==> src/rtl/arb_mux_pkg.sv <==
// Shared constants and helpers for the arb_mux_n registered multiplexer.
package arb_mux_pkg;

  localparam logic MODE_FIXED = 1'b0;
  localparam logic MODE_RR    = 1'b1;

  // Channel-index width; never narrower than one bit.
  function automatic int selWidth(input int n);
    return (n <= 2) ? 1 : $clog2(n);
  endfunction

endpackage

==> src/rtl/arb_mux_n_rr_arbiter.sv <==
// Combinational rotate-priority arbiter: the search starts just after 'last' and wraps.
module rr_arbiter #(
  parameter int N    = 5,
  parameter int SELW = 3
) (
  input  logic [N-1:0]    req,
  input  logic [SELW-1:0] last,
  output logic [N-1:0]    gnt,
  output logic [SELW-1:0] gnt_idx
);

  logic w_found;

  always_comb begin
    gnt     = '0;
    gnt_idx = '0;
    w_found = 1'b0;
    for (int k = 1; k <= N; k++) begin
      if (!w_found && req[(int'(last) + k) % N]) begin
        w_found                   = 1'b1;
        gnt[(int'(last) + k) % N] = 1'b1;
        gnt_idx                   = SELW'((int'(last) + k) % N);
      end
    end
  end

endmodule

==> src/rtl/arb_mux_n.sv <==
// N-channel registered mux with fixed-select or round-robin arbitration and valid/ready handshake.
// Optional packet lock in round-robin mode is enabled by defining ARB_MUX_LOCK_EN.
module arb_mux_n
  import arb_mux_pkg::*;
#(
  parameter int WIDTH = 32,
  parameter int N     = 5,
  parameter int SELW  = selWidth(N)
) (
  input  logic                 clk,
  input  logic                 rst,
  input  logic                 mode,
  input  logic [SELW-1:0]      sel,
  input  logic [N*WIDTH-1:0]   in_data,
  input  logic [N-1:0]         in_valid,
`ifdef ARB_MUX_LOCK_EN
  input  logic [N-1:0]         in_last,
`endif
  output logic [N-1:0]         in_ready,
  output logic [WIDTH-1:0]     out_data,
  output logic                 out_valid,
  input  logic                 out_ready,
  output logic [SELW-1:0]      out_chan
);

  logic [WIDTH-1:0] r_outData;
  logic             r_outValid;
  logic [SELW-1:0]  r_outChan;
  logic [SELW-1:0]  r_last;

  logic             w_load;
  logic             w_accept;
  logic [N-1:0]     w_rrReq;
  logic [N-1:0]     w_rrGnt;
  logic [SELW-1:0]  w_rrIdx;
  logic [N-1:0]     w_fixedGrant;
  logic [N-1:0]     w_grant;
  logic [SELW-1:0]  w_grantIdx;
  logic [WIDTH-1:0] w_selData;

`ifdef ARB_MUX_LOCK_EN
  logic             r_locked;
  logic [SELW-1:0]  r_lockChan;

  // While a packet is open only its own channel may request the arbiter.
  assign w_rrReq = r_locked ? (in_valid & (N'(1) << r_lockChan)) : in_valid;
`else
  assign w_rrReq = in_valid;
`endif

  rr_arbiter #(
    .N    (N),
    .SELW (SELW)
  ) u_rrArbiter (
    .req     (w_rrReq),
    .last    (r_last),
    .gnt     (w_rrGnt),
    .gnt_idx (w_rrIdx)
  );

  // An out-of-range select matches no channel, so nothing is ever granted.
  always_comb begin
    w_fixedGrant = '0;
    for (int i = 0; i < N; i++) begin
      w_fixedGrant[i] = in_valid[i] && (sel == SELW'(i));
    end
  end

  assign w_grant    = (mode == MODE_RR) ? w_rrGnt : w_fixedGrant;
  assign w_grantIdx = (mode == MODE_RR) ? w_rrIdx : sel;
  assign w_load     = !r_outValid || out_ready;
  assign w_accept   = (|w_grant) && w_load;
  assign in_ready   = rst ? '0 : (w_grant & {N{w_load}});

  always_comb begin
    w_selData = '0;
    for (int i = 0; i < N; i++) begin
      if (w_grantIdx == SELW'(i)) begin
        w_selData = in_data[i*WIDTH +: WIDTH];
      end
    end
  end

  always_ff @(posedge clk) begin
    if (rst) begin
      r_outValid <= 1'b0;
      r_outData  <= '0;
      r_outChan  <= '0;
      r_last     <= SELW'(N - 1);
`ifdef ARB_MUX_LOCK_EN
      r_locked   <= 1'b0;
      r_lockChan <= '0;
`endif
    end else if (w_accept) begin
      r_outValid <= 1'b1;
      r_outData  <= w_selData;
      r_outChan  <= w_grantIdx;
      if (mode == MODE_RR) begin
        r_last     <= w_grantIdx;
`ifdef ARB_MUX_LOCK_EN
        r_locked   <= !in_last[w_grantIdx];
        r_lockChan <= w_grantIdx;
`endif
      end
    end else if (out_ready) begin
      r_outValid <= 1'b0;
    end
  end

  assign out_data  = r_outData;
  assign out_valid = r_outValid;
  assign out_chan  = r_outChan;

endmodule

==> config.mk <==
export PLATFORM = ihp-sg13g2
export DESIGN_NAME = arb_mux_n
export DESIGN_NICKNAME = d
export VERILOG_FILES = /design/src/rtl/arb_mux_pkg.sv /design/src/rtl/arb_mux_n_rr_arbiter.sv /design/src/rtl/arb_mux_n.sv
export SDC_FILE = /design/constraint.sdc
export NUM_CORES = 1
export LEC_CHECK = 0
export BUFFER_PORTS_ARGS = -buffer_cell sg13g2_buf_2
export CAP_MARGIN = 15
export CORE_ASPECT_RATIO = 0.75
export CORE_MARGIN = 20
export CORE_UTILIZATION = 48
export DETAILED_ROUTE_END_ITERATION = 12
export PLACE_DENSITY = 0.81
export SYNTH_ARGS = -nofsm -noshare
export SYNTH_HDL_FRONTEND = slang
export SYNTH_SLANG_ARGS = --single-unit
==> constraint.sdc <==
create_clock -name clk -period 2.6 [get_ports clk]
set_input_delay 0.13 -clock clk [delete_from_list [all_inputs] [get_ports clk]]
set_output_delay 0.13 -clock clk [all_outputs]
set_load 0.02 [all_outputs]
# == Word-level counts from Yosys, hierarchy flattened ==
# Index checks and enable logic that the tools add are counted.
# totals
reg_bits,39
output_inout_bits,41
wordCells,112
# op_classes
n_addsub,5
div_mod_pow,5
order_cmp,10
eq_ne,8
muxes,49
bitwise,5
reduce_logical,26
# op_table
cell,n
"greater-or-equal comparator 32 x 1 -> 1 bit, second input constant",5
"less-than comparator 32 x 5 -> 1 bit, second input constant",5
"remainder unit 32 x 4 -> 32 bit, second input constant",5
2-to-1 mux 32 bit,5
2-to-1 mux 5 bit,7
2-to-1 mux 1 bit,21
bitwise OR 5 bit,4
2-to-1 mux 3 bit,6
binary-select mux 1 bit (select 3 bit),5
demux 1 bit (select 3 bit),5
logical AND 1 bit,15
"== test 3 x 2 -> 1 bit, second input constant",4
"adder 3 x 2 -> 4 bit, second input constant",2
"adder 3 x 3 -> 4 bit, second input constant",2
"== test 3 x 1 -> 1 bit, second input constant",2
"== test 3 bit, second input constant",2
logical NOT 3 bit,2
bitwise AND 5 bit,1
logical NOT 1 bit,5
OR reduction 5 bit,1
"adder 3 x 1 -> 4 bit, second input constant",1
AND reduction 2 bit,1
nonzero test 2 bit,1
logical OR 1 bit,1

# == Depth between registers and ports, before layout ==
# Gate-level depths: netlist of the first run.
# logic_depth
depth_word,25
mapped_depth,15
mapped_depth_nobuf,10

# == Hierarchy ==
# From an unflattened synthesis of the first run, not the netlist that was laid out.
# hier_totals
cells_unflattened,603
area_unflattened_um2,8504.8
# modules_own_cells
module,n_inst,cells_per_inst,area_per_inst_um2,seq_area_each_um2
arb_mux_n,1,440,6854.0,1910.6
rr_arbiter,1,163,1650.8,0.0

# == Worst setup path after synthesis of the first run ==
# No wires, ideal clock.
# synth_timing
path_type,reg-to-output
start,reg r_last[2]
end,out in_ready[4]
arrival_time_ps,1995
setup_slack_ps,475
path_stages_with_launch,15
path_buffers,4
path_cell_list,dfrbpq_1 -> buf_8 -> mux2_1 -> buf_4 -> mux4_1 -> nand2b_2 -> nor4_2 -> a21oi_1 -> a221oi_1 -> nor4_1 -> a21oi_2 -> buf_8 -> buf_8 -> inv_1 -> nor3_1
# synth_via
elab_chain_cells,21
elab_cells_between_ends,74
cone_classes,5 x add/sub; 5 x div; 10 x order compare; 36 x mux; 5 x bitwise; 13 x reduce/logical
# synth_rtl
item,line,text
"start, declared",arb_mux_n.sv:29,logic [SELW-1:0] r_last;
"start signal, assigned",arb_mux_n.sv:89,r_last <= SELW'(N - 1);
"start signal, assigned",arb_mux_n.sv:99,r_last <= w_grantIdx;
branches (longest 17 deep; another with remainder unit 32 x 4 -> 32 bit),-,
2-to-1 mux 5 bit (*),arb_mux_n_rr_arbiter.sv:19,if (!w_found && req[(int'(last) + k) % N]) begin
2-to-1 mux 5 bit (*),arb_mux_n.sv:69,assign w_grant = (mode == MODE_RR) ? w_rrGnt : w_fixedGrant;
bitwise AND 5 bit (*),arb_mux_n.sv:73,assign in_ready = rst ? '0 : (w_grant & {N{w_load}});
2-to-1 mux 5 bit (*),arb_mux_n.sv:73,
"end, declared",arb_mux_n.sv:19,"output logic [N-1:0] in_ready,"
# Mark *: on every way between the ends. The select of a mux whose other input is x is not followed.

# == Final worst setup path of the first run ==
# Same ends and word-level chain as after synthesis.

==> out/metrics.yaml, run 1 <==
status: "finished, final reports clean"
pwr-share-clk: 0.072
cp_data_arrival_time_ns: 2.43
whs_ns: 0.150
yosysMostFrequentCell: "a21oi_1"
p_comb_frac: 0.590
cpMaxStageDelayCell: "mux4_1"
tightest_slew_ns: 0.261
worst_path_largest_cell_delay_ns: 0.30
first_iter_violations: 549
power.density_mw_per_mm2: 375
swShare: 0.395
routabilityCongestion: 0.660
finalMaxSlewViolations: 0
clock-sinks: 39
grt_pass1_vias: 5174
drc: 0
reg2reg_setup_slack_ns: 0.08
placementRows: 26
p_int_mw: 2.20
grt.total_usage: 0.118
grt-ovfl-total: 0
synth_common_cells: "82 x a21oi_1, 80 x nand2_1, 46 x o21ai_1"
cts_tree: "done"
min_from: "in_data[151]"
root_buffer: "buf_4"
ys_seq_elements: 39
p_switching_mw: 1.44
min_period_ns: 2.56
routed_wirelength_um: 23700
die-height_um: 144
ys_seq_area_frac: 0.275
worstPathRequired_ns: 2.47
wl_per_cell_um: 28.4
pin_count: 213
min_path_type: "in -> reg"
crit_family: "buffers and inverters"
seqPwrFrac: 0.338
period_share: 0.983
maxCapViolations: 0
vias_per_cell: 6.24
die-area_sq_mm: 0.0258
worst_r2r_startpoint: "r_last[2]"
port_buffers: 212
setup-violations-final: 0
synth_top_cell_area_share: 0.275
vdd_drop_max_mv: 5.93
clk_pin_slew_worst_paths_ns: 0.04
clk_latency_ns: 0.22
grt_max_degree: 9
synth.area.top_cells: "dfrbpq_1 28%, a21oi_1 11%, mux2_1 11%"
syn_inst: 521
drive_above_1_share: 0.313
drt_pre_antenna_iters: 4
synth-main-ff-cell: "dfrbpq_1"
core_area_sq_mm: 0.0136
ant_nets: 0
postCtsHoldBufs: 0
max_slew_margin: 0.896
cp_cell_sequence: "buf_2, mux2_1, mux4_1, buf_1, nor4_2, a21oi_1, a221oi_1, nor4_1, a21oi_2, buf_8, buf_1, inv_1, nor3_1, buf_2"
cp-start-kind: "flip-flop"
grt_pass1_wl_um: 34900
critPathMaxFanout: 8
rr_endpoint: "out_data[17]"
synth_cell_type_count: 34
die_w_um: 179
area_growth_pct: 40.0
max-clock-path-buffers: 2
cts_inserted_buffers: 9
final_net_count: 1008
grt_setup_unrepaired: "true"
max_freq_mhz: 391
drv_fanout: 0
critPathBufInv: 6
syn_avg_cell_area_sq_um: 13.3
ctsHtreeMaxLevel: 3
dpl.hpwl_um: 19700
taps: 0
finClkSkew_ns: 0.00188
crit_type: "reg -> out"
whs_endpoint: "out_data[23]"
syn_area_sq_mm: 0.00694
yosysWarningCount: 1
num_vias: 5209
num_antenna_cells: 0
start_util: 0.511
yosys.area.top_type: "dfrbpq_1"
grt_antenna_before_repair: 0
min_path_cells: 3
hold_violations: 0
crit_path_end_kind: "output port"
tns_ns: 0
p_leak_nw: 302
reg2regPathDepth: 15
## repair_timing
action	4_1_cts	5_1_grt
endpoints found under the setup margin	1	33
setup buffers	3	18
pin swaps	2	11
resized for setup	6	15
## cells in the final DEF, fill, tap and decap left out, drive strengths merged, types with 2 or more instances in the layout
master	netlist	final
inv	9	10
nand3	13	13
and3	3	3
tiehi	1	39
mux4	4	4
buf	54	329
nand2	80	80
mux2	41	41
nor2b	15	15
or3	2	2
and4	5	5
nor4	7	7
nand3b	2	2
and2	7	7
nand2b	9	9
nor3	12	12
or2	4	4
a221oi	41	41
nor2	28	28
dfrbpq	39	39
nand4	5	5
a21oi	84	84
o21ai	46	46
a21o	2	2
a22oi	6	6
## worst max-delay path by stage
stage,startpoint,end,slack (ns),cells after the start
after floorplan,r_last[2],in_ready[4],0.48,14
after global placement,r_last[0],out_data[14],0.08,14
after detailed placement,r_last[2],out_data[9],0.12,14
after CTS,r_last[1],in_ready[4],0.03,16
after global routing,r_last[0],in_ready[4],-0.11,16
final,r_last[2],in_ready[4],0.04,14
## tightest hold or removal path, cell delays in order
cell	delay [ns]
buf_2	0.05
a221oi_1	0.06
a21oi_1	0.07
## logic make-up (layout without fill, tap and decap cells)
family	Yosys count	count (layout)	share of synthesized area
and+or+nand+nor	192	192	0.237
AOI/OAI and AO/OA	179	179	0.270
buffers and inverters	63	339	0.0829
muxes	45	45	0.129
DFF	39	39	0.275
xor gates and xnor gates	2	2	0.00418
other	1	39	0.00105
## layer usage
layer / track usage / wire [um]
Metal5: 0 / 10
Metal4: 0.00239 / 1290
Metal3: 0.201 / 10900
Metal2: 0.276 / 11500
## through the flow
stage               setup WS (ns)  area (sq um)   util  instances  power [mW]
detailed placement          0.124          9330  0.687        804        3.22
finish                     0.0441          9710  0.715        835        3.64
CTS                        0.0270          9510  0.700        817        3.51
floorplan                   0.475          7210      -        559        2.56
global placement           0.0757          9330  0.687        804        3.18
global route               -0.110          9710  0.715        835        3.85
## power groups by stage
stage               Clock (mW)  Combinational (mW)  Sequential [mW]
global route             0.290                2.32             1.25
floorplan                    0                1.23             1.34
CTS                      0.267                2.01             1.23
global placement             0                1.96             1.23
detailed placement           0                1.99             1.24
finish                   0.261                2.15             1.23
## state kept, by name (all words and copies together) (netlist names)
register and cells:
out_chan 3, out_data 32, out_valid 1, r_last 3
## cell type report
cell class / instances / area [sq um]
Clock inverter: 1 / 5.44
Sequential cell: 39 / 1910
Clock buffer: 9 / 131
Inverter: 9 / 49.0
Timing Repair Buffer: 320 / 2850
Tie cell: 39 / 283
Fill cell: 690 / 3870
Multi-Input combinational cell: 418 / 4480
No activity file was read; power rests on OpenSTA's default activity.
==> inputs of run 2 (changes only) <==
--- a/config.mk
+++ b/config.mk
@@ -5,13 +5,13 @@
 export SDC_FILE = /design/constraint.sdc
 export NUM_CORES = 1
 export LEC_CHECK = 0
-export BUFFER_PORTS_ARGS = -buffer_cell sg13g2_buf_2
 export CAP_MARGIN = 15
 export CORE_ASPECT_RATIO = 0.75
 export CORE_MARGIN = 20
 export CORE_UTILIZATION = 48
 export DETAILED_ROUTE_END_ITERATION = 12
-export PLACE_DENSITY = 0.81
+export DONT_BUFFER_PORTS = 1
+export PLACE_DENSITY = 0.63
 export SYNTH_ARGS = -nofsm -noshare
 export SYNTH_HDL_FRONTEND = slang
 export SYNTH_SLANG_ARGS = --single-unit
==> out/metrics.yaml, run 2 (synthesized netlist as in run 1, its figures left out) <==
worst_path_largest_cell_delay_ns: 0.30
wl_per_cell_um: 34.8
routabilityCongestion: 0.592
setup-violations-final: 0
die_w_um: 179
vdd_drop_max_mv: 4.76
taps: 0
vias_per_cell: 6.91
routed_wirelength_um: 21000
mostFrequentLayoutCell: "a21oi_1"
final_net_count: 775
largest_register_ffs: 32
power.density_mw_per_mm2: 439
num_antenna_cells: 0
ant_nets: 0
grt_pass1_vias: 4148
cp_data_arrival_time_ns: 2.59
reg2regPathDepth: 15
placementRows: 26
min_path_type: "in -> reg"
drv_fanout: 0
area_growth_pct: 11.0
clk_latency_ns: 0.23
num_vias: 4157
die-area_sq_mm: 0.0258
port_buffers: 0
first_iter_violations: 326
whs_ns: 0.0584
worst_r2r_startpoint: "r_last[1]"
start_util: 0.511
p_leak_nw: 395
cts_inserted_buffers: 9
min_from: "mode"
core_area_sq_mm: 0.0136
crit_path_end_kind: "flip-flop"
min_path_cells: 2
tightest_slew_ns: 0.437
pin_count: 213
drive_above_1_share: 0.0880
max_freq_mhz: 402
drt_pre_antenna_iters: 5
grt_max_degree: 16
hold_violations: 0
layout_common_cells: "81 x a21oi_1, 80 x nand2_1, 56 x buf_1"
cts_tree: "done"
clock-sinks: 39
finClkSkew_ns: 0.00255
utilization: 0.567
whs_endpoint: "r_last[1]"
grt-ovfl-total: 0
clk_pin_slew_worst_paths_ns: 0.04
drc: 0
max_slew_margin: 0.826
ctsHtreeMaxLevel: 3
maxCapViolations: 0
max-clock-path-buffers: 2
status: "finished, final reports clean"
critPathMaxFanout: 8
cp_cell_sequence: "buf_2, nor2_1, nand2_1, and4_2, nor4_2, buf_2, a221oi_1, nor2_1, nor4_2, a21oi_2, buf_2, buf_16, buf_1, o21ai_1, a21oi_1"
cpMostUsedCell: "buf_2"
grt_antenna_before_repair: 0
dpl.hpwl_um: 17500
root_buffer: "buf_4"
grt.total_usage: 0.104
grt_pass1_wl_um: 30100
die-height_um: 144
cpMaxStageDelayCell: "dfrbpq_1"
place_ws_ns: 0.0286
crit_type: "reg -> reg"
worstPathRequired_ns: 2.70
cp-start-kind: "flip-flop"
rr_endpoint: "out_data[28]"
reg2reg_setup_slack_ns: 0.11
layout_setup_ws_ns: 0.112
finalMaxSlewViolations: 0
period_share: 0.957
min_period_ns: 2.49
## run 2: layer usage
metal / GRT usage / share of wire / up-vias / routed length (um)
Metal1: - / - / 2064 / -
Metal2: 0.235 / 0.48 / 1966 / 9990
Metal3: 0.183 / 0.50 / 127 / 10500
Metal4: 0 / 0.024 / 0 / 513
Metal5: 0 / 0 / - / 0
## run 2: worst max-delay path by stage
| stage | start | to | slack [ns] | cells past startpoint |
|---|---|---|---|---|
| 6_report | r_last[1] | out_data[28] | 0.11 | 15 |
| 5_1_grt | r_last[1] | in_ready[4] | -0.04 | 14 |
| 4_1_cts | r_last[2] | out_data[4] | 0.007 | 15 |
| 2_1_floorplan | r_last[2] | in_ready[4] | 0.48 | 14 |
| 3_5_place_dp | r_last[2] | out_data[4] | 0.03 | 14 |
| 3_3_place_gp | r_last[2] | out_data[4] | 0.11 | 14 |
## run 2: per-stage QoR
stage               instance area, sq um  power (mW)  cells  TNS [ns]
global placement                    7440        3.01    584         0
floorplan                           7210        2.56    559         0
detailed placement                  7440        3.04    584         0
finish                              7700        3.38    602         0
CTS                                 7610        3.33    596         0
global route                        7700        3.58    602    -0.146
## run 2: cell type report
class                           instances  area [sq um]
Multi-Input combinational cell        418          4490
Timing Repair Buffer                   87           835
Tie cell                               39           283
Fill cell                             801          5880
Clock inverter                          1          5.44
Inverter                                9          49.0
Sequential cell                        39          1910
Clock buffer                            9           131
## run 2: power by group
part | switching (mW) | internal, mW
Combinational | 0.939 | 0.759
Sequential | 0.268 | 1.14
Clock | 0.152 | 0.128
Total | 1.36 | 2.02
## run 2: critical path, delay by kind of cell (launching register included)
family	cells	cell delay, ns
simple gates	6	0.82
buf+inv	5	0.67
flops	1	0.30
compound gates	4	0.56
## run 2: what timing repair did
action                                  4_1_cts  5_1_grt
setup buffers                                 1        6
hold buffers                                  1        0
pin swaps                                     1        4
endpoints found under the setup margin        1       38
gates resized for setup                       1       11
endpoints found under the hold margin         7        0
==> inputs of run 3 (changes only) <==
--- a/config.mk
+++ b/config.mk
@@ -12,6 +12,7 @@
 export DETAILED_ROUTE_END_ITERATION = 12
 export DONT_BUFFER_PORTS = 1
 export PLACE_DENSITY = 0.63
+export REMOVE_ABC_BUFFERS = 1
 export SYNTH_ARGS = -nofsm -noshare
 export SYNTH_HDL_FRONTEND = slang
 export SYNTH_SLANG_ARGS = --single-unit
==> out/metrics.yaml, run 3 (synthesized netlist as in run 1, its figures left out) <==
max_slew_margin: 0.808
period_share: 0.968
mostFrequentLayoutCell: "a21oi_1"
vias_per_cell: 6.91
drc: 0
total_power_mw: 3.37
final_net_count: 788
maxCapViolations: 0
status: "finished, final reports clean"
worstPathRequired_ns: 2.69
clock-sinks: 39
p_leak_nw: 390
cts_tree: "done"
cp-start-kind: "flip-flop"
pin_count: 213
die-height_um: 144
grt_max_degree: 16
tightest_slew_ns: 0.481
routed_wirelength_um: 20800
drt_pre_antenna_iters: 5
finClkSkew_ns: 0.00511
finalMaxSlewViolations: 0
largest_register_ffs: 32
num_vias: 4252
max-clock-path-buffers: 2
ant_nets: 0
first_iter_violations: 319
clk_pin_slew_worst_paths_ns: 0.04
min_path_type: "in -> reg"
grt.total_usage: 0.105
num_antenna_cells: 0
crit_type: "reg -> reg"
port_buffers: 0
routabilityCongestion: 0.626
area_growth_pct: 11.7
grt-ovfl-total: 0
clk_latency_ns: 0.22
drive_above_1_share: 0.0780
crit_path_end_kind: "flip-flop"
layout_common_cells: "82 x a21oi_1, 80 x nand2_1, 72 x buf_1"
cp_data_arrival_time_ns: 2.61
hold_violations: 0
power.density_mw_per_mm2: 435
grt_pass1_wl_um: 30400
grt_pass1_vias: 4201
placementRows: 26
core_area_sq_mm: 0.0136
max_freq_mhz: 397
cts_inserted_buffers: 9
die-area_sq_mm: 0.0258
root_buffer: "buf_4"
setup-violations-final: 0
critPathMaxFanout: 8
ctsHtreeMaxLevel: 3
grt_antenna_before_repair: 0
vdd_drop_max_mv: 5.01
taps: 0
dpl_cell_area_sq_mm: 0.00746
fin_area_sq_mm: 0.00775
die_w_um: 179
start_util: 0.511
min_period_ns: 2.52
tns_ns: 0
drv_fanout: 0
dpl.hpwl_um: 17600
wl_per_cell_um: 33.9
[run 3: cell types whose count changed in the layout (fill, tap and decap cells not counted), sizes merged]
cell  change
buf      +13
[run 3: timing repair]
item / in CTS / in global routing
setup endpoints to repair: 2 / 37
pin swaps: 1 / 8
gates resized for setup: 0 / 11
hold buffers: 1 / 0
gates cloned: 0 / 0
hold endpoints to repair: 7 / 0
setup buffers: 2 / 9
[run 3: report_power, final]
group / internal, mW / total [mW] / switching, mW
Combinational: 0.739 / 1.69 / 0.951
Clock: 0.128 / 0.269 / 0.140
Sequential: 1.14 / 1.41 / 0.274
[run 3: path summary, 6_finish.rpt]
path	slack [ns]	to	startpoint	depth (start not counted)
worst min register to register	0.39	out_chan[0]	out_chan[0]	2
worst max-delay path	0.08	out_data[28]	r_last[2]	14
worst min-delay path	0.06	r_last[2]	mode	2
worst max register to register	0.08	out_data[28]	r_last[2]	14
[run 3: cell type report]
class / instances / area, sq um
clock buffer: 9 / 131
clock inverter: 1 / 5.44
fill: 811 / 5840
inverter: 9 / 49.0
multi-input combinational: 418 / 4490
sequential: 39 / 1910
tie: 39 / 283
timing repair buffer: 100 / 880
[run 3: critical path: stages (launching register included)]
cell      delay, ns
dfrbpq_1       0.22
buf_2          0.15
mux2_1         0.20
mux4_1         0.27
buf_1          0.10
mux2_1         0.13
nor3_1         0.16
a21o_1         0.17
a21oi_1        0.11
buf_1          0.14
nor3_2         0.17
buf_8          0.14
buf_1          0.16
a221oi_1       0.14
a21oi_1        0.10
[run 3: layer usage]
metal | GRT usage | wire length (um) | up-vias
Metal5 | 0 | 55 | -
Metal4 | 0.00171 | 773 | 4
Metal3 | 0.196 | 10700 | 146
Metal2 | 0.223 | 9290 | 2016
Metal1 | - | - | 2086
[run 3: stage by stage]
stage,util,hold slack [ns],std cells,setup slack [ns]
after floorplan,-,0.183,505,-1.31
after global placement,0.548,0.189,592,0.132
after detailed placement,0.549,0.190,593,-0.00963
after CTS,0.561,0.0420,606,0.0268
after global routing,0.570,0.0408,615,-0.0640
final,0.570,0.0557,615,0.0836
